$ cat src/rtl/axi_rd_arbiter_n.sv
// N-master to 1-slave arbiter for the AXI4 read path (AR + R channels).
// Fixed-priority or round-robin selection; the grant is held from AR request through the rlast beat.
module axi_rd_arbiter_n #(
  parameter int NUM_MASTERS = 2,
  parameter int ADDR_WIDTH  = 32,
  parameter int DATA_WIDTH  = 32,
  parameter int RR_MODE     = 0
) (
  input  logic                              clk,
  input  logic                              rst,
  input  logic [NUM_MASTERS-1:0]            m_arvalid,
  input  logic [NUM_MASTERS*ADDR_WIDTH-1:0] m_araddr,
  input  logic [NUM_MASTERS*8-1:0]          m_arlen,
  output logic [NUM_MASTERS-1:0]            m_arready,
  output logic [NUM_MASTERS-1:0]            m_rvalid,
  output logic [DATA_WIDTH-1:0]             m_rdata,
  output logic [1:0]                        m_rresp,
  output logic                              m_rlast,
  input  logic [NUM_MASTERS-1:0]            m_rready,
  output logic                              io_master_arvalid,
  input  logic                              io_master_arready,
  output logic [ADDR_WIDTH-1:0]             io_master_araddr,
  output logic [7:0]                        io_master_arlen,
  input  logic                              io_master_rvalid,
  output logic                              io_master_rready,
  input  logic [DATA_WIDTH-1:0]             io_master_rdata,
  input  logic [1:0]                        io_master_rresp,
  input  logic                              io_master_rlast,
  output logic [NUM_MASTERS-1:0]            grant,
  output logic                              busy
);

  localparam int IDX_W = (NUM_MASTERS > 1) ? $clog2(NUM_MASTERS) : 1;

  typedef enum logic [1:0] {
    IDLE,
    ADDR,
    DATA
  } state_t;

  state_t           state;
  logic [IDX_W-1:0] owner;
  logic [IDX_W-1:0] rr_ptr;
  logic [IDX_W-1:0] win_idx;
  logic [IDX_W-1:0] cand;
  logic             win_found;
  logic             any_req;

  logic [ADDR_WIDTH-1:0] addr_arr [NUM_MASTERS];
  logic [7:0]            len_arr  [NUM_MASTERS];

  for (genvar i = 0; i < NUM_MASTERS; i++) begin : g_unpack
    assign addr_arr[i] = m_araddr[i*ADDR_WIDTH +: ADDR_WIDTH];
    assign len_arr[i]  = m_arlen[i*8 +: 8];
  end

  assign any_req = |m_arvalid;

  // Round-robin scans upward from the slot after the last AR winner; fixed mode keeps the highest index.
  always_comb begin
    // NOTE: every variable written here gets a default first, so no path can infer a latch.
    win_idx   = '0;
    win_found = 1'b0;
    cand      = '0;
    if (RR_MODE != 0) begin
      for (int off = 1; off <= NUM_MASTERS; off++) begin
        cand = IDX_W'((int'(rr_ptr) + off) % NUM_MASTERS);
        if (!win_found && m_arvalid[cand]) begin
          win_found = 1'b1;
          win_idx   = cand;
        end
      end
    end else begin
      for (int i = 0; i < NUM_MASTERS; i++) begin
        if (m_arvalid[i]) win_idx = IDX_W'(i);
      end
    end
  end

  always_ff @(posedge clk) begin
    // NOTE: registers use non-blocking assignments so every flop samples the pre-edge values.
    if (rst) begin
      state  <= IDLE;
      grant  <= '0;
      owner  <= '0;
      rr_ptr <= IDX_W'(NUM_MASTERS - 1);
    end else begin
      case (state)
        IDLE: begin
          if (any_req) begin
            state <= ADDR;
            owner <= win_idx;
            grant <= NUM_MASTERS'(1) << win_idx;
          end
        end
        ADDR: begin
          // A request withdrawn before its handshake releases the bus without moving the RR pointer.
          if (!m_arvalid[owner]) begin
            state <= IDLE;
            grant <= '0;
          end else if (io_master_arready) begin
            state  <= DATA;
            rr_ptr <= owner;
          end
        end
        DATA: begin
          if (io_master_rvalid && m_rready[owner] && io_master_rlast) begin
            state <= IDLE;
            grant <= '0;
          end
        end
        default: begin
          state <= IDLE;
          grant <= '0;
        end
      endcase
    end
  end

  // Channel routing is purely combinational from the registered owner, so R beats see no added latency.
  always_comb begin
    io_master_arvalid = 1'b0;
    io_master_araddr  = '0;
    io_master_arlen   = '0;
    m_arready         = '0;
    io_master_rready  = 1'b0;
    m_rvalid          = '0;
    m_rdata           = '0;
    m_rresp           = '0;
    m_rlast           = 1'b0;
    case (state)
      ADDR: begin
        io_master_arvalid = m_arvalid[owner];
        io_master_araddr  = addr_arr[owner];
        io_master_arlen   = len_arr[owner];
        m_arready         = io_master_arready ? grant : '0;
      end
      DATA: begin
        io_master_rready = m_rready[owner];
        m_rvalid         = io_master_rvalid ? grant : '0;
        m_rdata          = io_master_rdata;
        m_rresp          = io_master_rresp;
        m_rlast          = io_master_rlast;
      end
      default: ;
    endcase
  end

  assign busy = (state != IDLE);

endmodule

$ cat config.mk
export PLATFORM = asap7
export DESIGN_NAME = axi_rd_arbiter_n
export DESIGN_NICKNAME = d
export VERILOG_FILES = /design/src/rtl/axi_rd_arbiter_n.sv
export SDC_FILE = /design/constraint.sdc
export NUM_CORES = 1
export LEC_CHECK = 0
export BUFFER_PORTS_ARGS = -buffer_cell BUFx2_ASAP7_75t_R
export CAP_MARGIN = 30
export CORE_ASPECT_RATIO = 1.1
export CORE_MARGIN = 1.2
export CORE_UTILIZATION = 37
export CORNER = TC
export DETAILED_ROUTE_END_ITERATION = 8
export PLACE_DENSITY = 0.89
export SLEW_MARGIN = 20
export SYNTH_ARGS = -nofsm -noshare
export SYNTH_HDL_FRONTEND = slang
export SYNTH_SLANG_ARGS = --single-unit
$ cat constraint.sdc
# times in ps, capacitances in fF
create_clock -name clk -period 360 [get_ports clk]
set_input_delay 108 -clock clk [delete_from_list [all_inputs] [get_ports clk]]
set_output_delay 108 -clock clk [all_outputs]
set_load 1 [all_outputs]
$ cat asap7_excerpts/config.mk
# Some lines of asap7/config.mk
# A value set with ?= is a default, which the design's own settings replace.
export DONT_USE_CELLS          = *x1p*_ASAP7* *xp*_ASAP7*
export DONT_USE_CELLS          += SDF* ICG*
export IO_PLACER_H             ?= M4
export IO_PLACER_V             ?= M5
export PLACE_DENSITY ?= 0.60
export MIN_ROUTING_LAYER       ?= M2
export MIN_CLK_ROUTING_LAYER   ?= M4
export MAX_ROUTING_LAYER       ?= M7
$ cat asap7_excerpts/tech.lef
# Some lines of asap7/lef/asap7_tech_1x_201209.lef
LAYER M2
  TYPE ROUTING ;
  DIRECTION HORIZONTAL ;
  WIDTH 0.018 ;
  PITCH 0.045 0.036 ;
END M2
LAYER M3
  TYPE ROUTING ;
  DIRECTION VERTICAL ;
  PITCH 0.036 ;
  WIDTH 0.018 ;
END M3
LAYER M4
  TYPE ROUTING ;
  DIRECTION HORIZONTAL ;
  PITCH 0.048 ;
  WIDTH 0.024 ;
END M4
LAYER M5
  TYPE ROUTING ;
  DIRECTION VERTICAL ;
  PITCH 0.048 ;
  WIDTH 0.024 ;
END M5
LAYER M6
  TYPE ROUTING ;
  DIRECTION HORIZONTAL ;
  PITCH 0.064 ;
  WIDTH 0.032 ;
END M6
LAYER M7
  TYPE ROUTING ;
  DIRECTION VERTICAL ;
  PITCH 0.064 ;
  WIDTH 0.032 ;
  TYPE ROUTING ;
  DIRECTION VERTICAL ;
END M7
# Some lines of asap7/lef/asap7sc7p5t_28_R_1x_220121a.lef
SITE asap7sc7p5t
  CLASS CORE ;
  SIZE 0.054 BY 0.270 ;
END asap7sc7p5t
$ cat asap7_excerpts/setRC.tcl
# Some lines of asap7/setRC.tcl
# kohm/um and fF/um, for estimates until the routed wires are extracted.
set_layer_rc -layer M2 -resistance 4.62311E-02 -capacitance 1.84542E-01
set_layer_rc -layer M3 -resistance 3.63251E-02 -capacitance 1.53955E-01
set_layer_rc -layer M4 -resistance 2.03083E-02 -capacitance 1.89434E-01
set_layer_rc -layer M5 -resistance 1.93005E-02 -capacitance 1.71593E-01
set_layer_rc -layer M6 -resistance 1.18619E-02 -capacitance 1.76146E-01
set_layer_rc -layer M7 -resistance 1.25311E-02 -capacitance 1.47030E-01
set_wire_rc -signal -resistance 3.23151E-02 -capacitance 1.73323E-01
set_wire_rc -clock -resistance 5.13971E-02 -capacitance 1.44549E-01
$ cat asap7_excerpts/cells.lib
/* Excerpt of the cell library that the flow read, with its values unchanged. Cells: for some kinds
   of gate, the type with the most instances after synthesis. It also covers part of the worst setup
   path after layout. Delay tables are given for some arcs of that path. All files have the units
   and conditions of the first. Other cells, attributes and tables are omitted. */
/* asap7/lib/NLDM/asap7sc7p5t_AO_RVT_TT_nldm_211120.lib.gz */
library (asap7sc7p5t_AO_RVT_TT_nldm_211120) {
  delay_model : table_lookup;
  capacitive_load_unit (1,ff);
  leakage_power_unit : "1pW";
  time_unit : "1ps";
  voltage_unit : "1V";
  input_threshold_pct_fall : 50;
  input_threshold_pct_rise : 50;
  nom_temperature : 25;
  nom_voltage : 0.7;
  output_threshold_pct_fall : 50;
  output_threshold_pct_rise : 50;
  slew_lower_threshold_pct_fall : 10;
  slew_lower_threshold_pct_rise : 10;
  slew_upper_threshold_pct_fall : 90;
  slew_upper_threshold_pct_rise : 90;
  operating_conditions (PVT_0P7V_25C) {
    process : 1;
    temperature : 25;
    voltage : 0.7;
  }
  cell (AO21x1_ASAP7_75t_R) {
    area : 0.08748;
    leakage_power () {
      value : 121.333;
    }
    pin (Y) {
      direction : output;
      function : "(A1 * A2) + (B)";
      max_capacitance : 46.08;
    }
    pin (A1) {
      direction : input;
      capacitance : 0.556025;
      rise_capacitance : 0.556025;
      fall_capacitance : 0.547479;
    }
    pin (A2) {
      direction : input;
      capacitance : 0.57002;
      rise_capacitance : 0.57002;
      fall_capacitance : 0.56961;
    }
    pin (B) {
      direction : input;
      capacitance : 0.570737;
      rise_capacitance : 0.56451;
      fall_capacitance : 0.570737;
    }
  }
}
/* asap7/lib/NLDM/asap7sc7p5t_INVBUF_RVT_TT_nldm_220122.lib.gz */
library (asap7sc7p5t_INVBUF_RVT_TT_nldm_211120) {
  lu_table_template (delay_template_7x7_x1) {
    variable_1 : input_net_transition;
    variable_2 : total_output_net_capacitance;
  }
  cell (BUFx2_ASAP7_75t_R) {
    area : 0.0729;
    leakage_power () {
      value : 136.426;
    }
    pin (Y) {
      direction : output;
      function : "A";
      max_capacitance : 92.16;
      timing () {
        related_pin : "A";
        timing_sense : positive_unate;
        timing_type : combinational;
        cell_fall (delay_template_7x7_x1) {
          index_1 ("5, 10, 20, 40, 80, 160, 320");
          index_2 ("1.44, 2.88, 5.76, 11.52, 23.04, 46.08, 92.16");
          values ( \
            "18.469, 21.5177, 26.7805, 36.4587, 55.2937, 92.8053, 167.651", \
            "20.1543, 23.2247, 28.4881, 38.1668, 57.0363, 94.5265, 169.396", \
            "23.8343, 26.8191, 32.0155, 41.7962, 60.6564, 98.2173, 173.081", \
            "30.2713, 33.4216, 38.7057, 48.4234, 67.1997, 104.667, 179.54", \
            "39.1506, 42.5447, 48.1008, 57.9234, 76.8625, 114.324, 189.127", \
            "51.4428, 55.2048, 61.1634, 71.2342, 90.1515, 127.804, 202.553", \
            "67.8243, 72.1925, 78.8022, 89.4095, 108.375, 145.638, 220.33" \
          );
        }
      }
    }
    pin (A) {
      direction : input;
      capacitance : 0.534279;
      rise_capacitance : 0.534279;
      fall_capacitance : 0.53423;
    }
  }
}
/* asap7/lib/NLDM/asap7sc7p5t_SIMPLE_RVT_TT_nldm_211120.lib.gz */
library (asap7sc7p5t_SIMPLE_RVT_TT_nldm_211120) {
  lu_table_template (delay_template_7x7_x1) {
    variable_1 : input_net_transition;
    variable_2 : total_output_net_capacitance;
  }
  cell (AND2x2_ASAP7_75t_R) {
    area : 0.08748;
    leakage_power () {
      value : 149.786;
    }
    pin (Y) {
      direction : output;
      function : "(A * B)";
      max_capacitance : 92.16;
      timing () {
        related_pin : "B";
        timing_sense : positive_unate;
        timing_type : combinational;
        cell_fall (delay_template_7x7_x1) {
          index_1 ("5, 10, 20, 40, 80, 160, 320");
          index_2 ("1.44, 2.88, 5.76, 11.52, 23.04, 46.08, 92.16");
          values ( \
            "19.0076, 22.1021, 27.4, 37.0981, 55.9564, 93.4625, 168.359", \
            "20.6979, 23.8095, 29.1045, 38.8141, 57.6798, 95.1968, 170.106", \
            "24.3725, 27.4639, 32.7735, 42.4365, 61.305, 98.8263, 173.737", \
            "30.8326, 34.0313, 39.3245, 49.0644, 67.8802, 105.382, 180.273", \
            "39.9316, 43.3393, 48.9381, 58.8166, 77.7734, 115.191, 190.062", \
            "52.7046, 56.5145, 62.5248, 72.6568, 91.5942, 129.17, 203.843", \
            "70.514, 74.9035, 81.5415, 92.181, 111.274, 148.692, 223.792" \
          );
        }
      }
    }
    pin (A) {
      direction : input;
      capacitance : 0.483326;
      rise_capacitance : 0.483326;
      fall_capacitance : 0.470103;
    }
    pin (B) {
      direction : input;
      capacitance : 0.526322;
      rise_capacitance : 0.526025;
      fall_capacitance : 0.526322;
    }
  }
}
# [Word-level counts from Yosys, hierarchy flattened]
# Index checks and enable logic that the tools add are counted.
[totals] mem_bits_rw=0 input_bits=123 reg_bits=5 latch_bits=0 mem_count=0 romBits=0 wordCells=51
[op_classes] shift=1 order_cmp=2 bitwise_logic=1 addsub=0 eq_ne=6 n_mux=30 n_div=0 mul=0 reduce_logical=8
[ops] operator="two-way mux 32 bit" count=5
[ops] operator="two-way mux 8 bit" count=4
[ops] operator="two-way mux 2 bit" count=11
[ops] operator="one-hot mux 2 bit (3 select lines)" count=2
[ops] operator="two-way mux 1 bit" count=8
[ops] operator="inequality test 2 bit (second input constant)" count=3
[ops] operator="AND reduction 3 bit" count=2
[ops] operator="inequality test 3 bit (second input constant)" count=1
[ops] operator="== test 2 x 1 -> 1 bit (second input constant)" count=1
[ops] operator="== test 2 bit (second input constant)" count=1
[ops] operator=">= comparator 2 bit (second input constant)" count=1
[ops] operator="logical AND 1 bit" count=2
[ops] operator="zero test 2 bit" count=1
[ops] operator="< comparator 1 x 2 -> 1 bit (second input constant)" count=1
[ops] operator="inverter 1 -> 2 bit" count=1
[ops] operator="AND reduction 2 bit" count=1
[ops] operator="nonzero test 2 bit" count=1
[ops] operator="OR reduction 2 bit" count=1
[ops] operator="left shift 1 x 1 -> 2 bit (first input constant)" count=1

# [Longest topological paths before layout]
[logic_depth] ltp_word=6 mapped_depth=5

# [Worst setup path after synthesis]
# No wires, ideal clock.
[synth_path] path_type="input to output" startpoint="input port m_arvalid[0]" endpoint="output port io_master_arvalid" path_slack_ps=74.1 path_stages=4 arrival_ps=177.9 path_cell_list="AND2x2 -> AO21x1 -> NAND2x1 -> INVx1"
[synth_via] elab_chain_len=3
[synth_rtl] item="start, declared" line="11" text="input logic [NUM_MASTERS-1:0] m_arvalid,"
[synth_rtl] item="two-way mux 1 bit (not written as such) (2 in a row)" line="133" text="io_master_arvalid = m_arvalid[owner];"
[synth_rtl] item="two-way mux 1 bit" line="131" text="case (state)"
[synth_rtl] item="end, declared" line="20" text="output logic io_master_arvalid,"
# No other way between the ends. The select of a mux whose other input is x is not followed.

# [Final worst setup path]
[layout_path] startpoint="register owner" endpoint="output port io_master_araddr[15]"
[layout_via] elab_chain_len=5
[layout_rtl] item="start, declared" line="42" text="logic [IDX_W-1:0] owner;"
[layout_rtl] item="start signal, assigned" line="92" text="owner <= win_idx;"
[layout_rtl] item="inverter 1 -> 2 bit (not written as such)" line="134" text="io_master_araddr = addr_arr[owner];"
[layout_rtl] item="two-way mux 32 bit (not written as such) (3 in a row)" line="134"
[layout_rtl] item="two-way mux 32 bit" line="131"
[layout_rtl] item="end, declared" line="22" text="output logic [ADDR_WIDTH-1:0] io_master_araddr,"
# No other way between the ends. The select of a mux whose other input is x is not followed.

# [The excerpt's cells in the synthesized netlist]
[synth_cell_usage] lib_cell="AND2x2" count=86 area_um2=7.523
[synth_cell_usage] lib_cell="AO21x1" count=45 area_um2=3.937
[synth_cell_usage] lib_cell="BUFx2" count=20 area_um2=1.458
[synth_cell_usage] lib_cell="types not in the excerpt (12)" count=68 area_um2=6.751
[synth_cell_usage] lib_cell="total" count=219 area_um2=19.668

# [Slew, load and delay along the final worst setup path]
# Loads are pin plus wire capacitance. Wire resistance can move a delay away from a plain table lookup.
[layout_launch] path_type="register to output" launch_clock_arrival_ps=35.5
[layout_path_arcs] lib_cell="DFFHQNx1" pins="CLK to QN" edges="rise to fall" wire_delay_in_ps=0.0 input_transition_ps=12.2 fanout=3 output_load_fF=2.54 cell_delay_ps=59.4 out_arrival_ps=94.9
[layout_path_arcs] lib_cell="BUFx3" pins="A to Y" edges="fall to fall" wire_delay_in_ps=0.1 input_transition_ps=33.1 fanout=30 output_load_fF=17.70 cell_delay_ps=43.2 out_arrival_ps=138.2
[layout_path_arcs] lib_cell="AND2x2" pins="A to Y" edges="fall to fall" wire_delay_in_ps=5.3 input_transition_ps=51.0 fanout=1 output_load_fF=0.64 cell_delay_ps=33.0 out_arrival_ps=176.5
[layout_path_arcs] lib_cell="AO21x1" pins="B to Y" edges="fall to fall" wire_delay_in_ps=0.1 input_transition_ps=8.8 fanout=1 output_load_fF=0.56 cell_delay_ps=21.1 out_arrival_ps=197.6
[layout_path_arcs] lib_cell="AND2x2" pins="B to Y" edges="fall to fall" wire_delay_in_ps=0.0 input_transition_ps=9.0 fanout=1 output_load_fF=0.62 cell_delay_ps=18.6 out_arrival_ps=216.2
[layout_path_arcs] lib_cell="BUFx2" pins="A to Y" edges="fall to fall" wire_delay_in_ps=0.0 input_transition_ps=7.5 fanout=1 output_load_fF=1.75 cell_delay_ps=19.9 out_arrival_ps=236.1
[layout_path_end] arrival_ps=236.4 t_required_ps=252.0 path_slack_ps=15.6

==> impl_metrics.yaml <==
drt:
  vias: 2803
  drt_pass1_iterations: 4
  drc: 0
  drt_wl_total_um: 889
  ant_nets: 0
  wl_per_cell_um: 1.89
  drt_iter0_markers: 52
  viasPerCell: 5.96
run:
  drv_cap: 0
global_routing:
  grt_max_degree: 39
  track_usage_pct: 10.9
  grt-ovfl-total: 0
  grt_pass1_wl_mm: 1.31
  grt_pass1_vias: 2697
synth:
  synth_most_common_cell: "AND2x2"
  avgSynthCellArea_sq_um: 0.0898
  synthCells: 219
  syn-cell-area_sq_um: 19.7
  synth_cell_types: 15
  synth_common_cells: "AND2x2 (86), AO21x1 (45), AND3x1 (42)"
  post-synth-top-area-fraction_pct: 38.3
  synth_area_leaders: "AND2x2 (38%), AO21x1 (20%), AND3x1 (19%), BUFx2 (7.4%), DFFHQNx1 (7.4%)"
  synth_top_area_cell: "AND2x2"
  ys_ff_latch: 5
  yosys_warnings: 1
  synthArstFlopShare_pct: 0
  yosysSeqAreaShare_pct: 7.41
  synth_nets: 342
  synth_ff_type: "DFFHQNx1"
clock_tree:
  cts_setup_buffers: 0
  ctsRootBufferMaster: "BUFx2"
  cts_tree: "done"
  path_clk_slew_ps: 12
  ctsResizeCount: 0
  cts_max_path_buffers: 2
  cts_buffers: 3
  htreeDepth: 1
  cts-hold-fix-buffers: 0
  clkSinkCount: 5
  insertion_delay_ps: 36
timing:
  rsz0062_at_grt: "false"
  setup_viol: 0
  final_hold_viol_count: 0
  post-route-period-util_pct: 95.7
  period_needed_ps: 344
  relSlewSlack_pct: 72.9
  tightest_slew_ps: 86.9
  drv_slew: 0
  finalClockSkew_ps: 1.40
  tns_ps: 0
  max_freq_ghz: 2.90
  setup_ws_ps: 15.6
worst_setup_path:
  cp-start-kind: "flip-flop"
  cp-end-kind: "output pin"
  arrival_ps: 236
  required_ps: 252
  path_max_fanout: 30
  setup.worst_path.class: "reg -> out"
  r2r_slack_ps: 123
placed_design:
  preCtsSetupSlack_ps: 30.6
  port-buffer-count: 206
  routabilityCongestion: 0.572
  hpwlAfterDp_um: 772
die:
  initial_core_util_pct: 39.3
  core_area_sq_um: 50.0
  num_rows: 27
  io_pins: 207
  die_w_um: 9.35
  dieHeight_um: 10.0
  die_area_sq_um: 93.9
cells_and_area:
  drive_gt1_share_pct: 74.0
  nFillCells: 306
  area_delta_synth_final_pct: 82.1
  antennaDiodeCount: 0
  num-nets-final: 540
pwr:
  p_per_area_nw_per_um2: 4700
  max-vdd-ir-drop_mv: 1.21
  p_leak_nw: 36.6
min_path:
  min_path_type: "reg -> reg"
status:
  run_status: "finished clean"
power by group:
part	total [mW]	internal, mW	switching (mW)
registers	0.0207	0.0192	0.00143
clock network	0.0179	0.0111	0.00677
logic	0.130	0.0763	0.0536
total	0.168	0.107	0.0618
state kept, by name, indices dropped and copies added, names as in the netlist:
register / cells
owner: 1
grant: 2
state: 2
layout make-up:
cell class | instances | area (sq um) | share of cell area, %
Inverter | 9 | 0.408 | 1.14
Timing Repair Buffer | 213 | 15.7 | 44.0
Sequential cell | 5 | 1.46 | 4.07
Clock buffer | 4 | 0.292 | 0.814
Multi-Input combinational cell | 185 | 16.3 | 45.6
Tap cell | 54 | 1.57 | 4.40
path summary, 6_finish.rpt:
kind / from / endpoint / depth (start not counted)
setup / recovery: owner / io_master_araddr[15] / 5
hold / removal: grant[1] / grant[1] / 2
setup reg to reg: state[1] / grant[0] / 6
hold reg to reg: grant[1] / grant[1] / 2
cell usage in the layout (no fill, tap or decap):
cell,count
OAI21x1,1
AND5x1,1
AO21x1,45
DFFHQNx1,5
AO21x2,2
NOR2x1,2
BUFx2,210
AOI21x1,1
AO32x2,1
NAND2x1,3
INVx2,1
OR2x2,1
BUFx6f,2
AND2x2,86
INVx1,8
BUFx3,5
AND3x1,42
cell families (layout without fill, tap and decap cells):
kind of cell	after synthesis	after routing	synth area share [%]
buf+inv	29	226	9.49
compound gates	50	50	22.9
simple gates	135	135	60.2
flops	5	5	7.41
layer usage:
metal | share of wire (%) | GRT usage [%] | wire length (um) | vias to the layer above
M3 | 41 | 20.4 | 364 | 275
M4 | 12 | 3.99 | 106 | 158
M1 | - | - | - | 1118
M6 | 0 | 0 | 0 | 0
M2 | 30 | 20.1 | 267 | 1252
M5 | 17 | 8.97 | 151 | 0
M7 | 0 | 0 | 0 | -
worst max-delay path: stages (launching register included):
cell and delay [ps]:
DFFHQNx1 59, BUFx3 43, AND2x2 33, AO21x1 21
AND2x2 19, BUFx2 20
per-stage QoR:
stage	power [mW]	cells	util, %	hold WS [ps]	cell area, sq um
after floorplan	0.103	219	-	72.5	19.7
after global placement	0.150	466	71.1	75.3	35.5
after detailed placement	0.151	466	71.1	76.5	35.5
after CTS	0.169	470	71.7	77.5	35.8
after global routing	0.176	470	71.7	80.7	35.8
final	0.168	470	71.7	77.4	35.8
No activity file was read; power rests on OpenSTA's default activity.
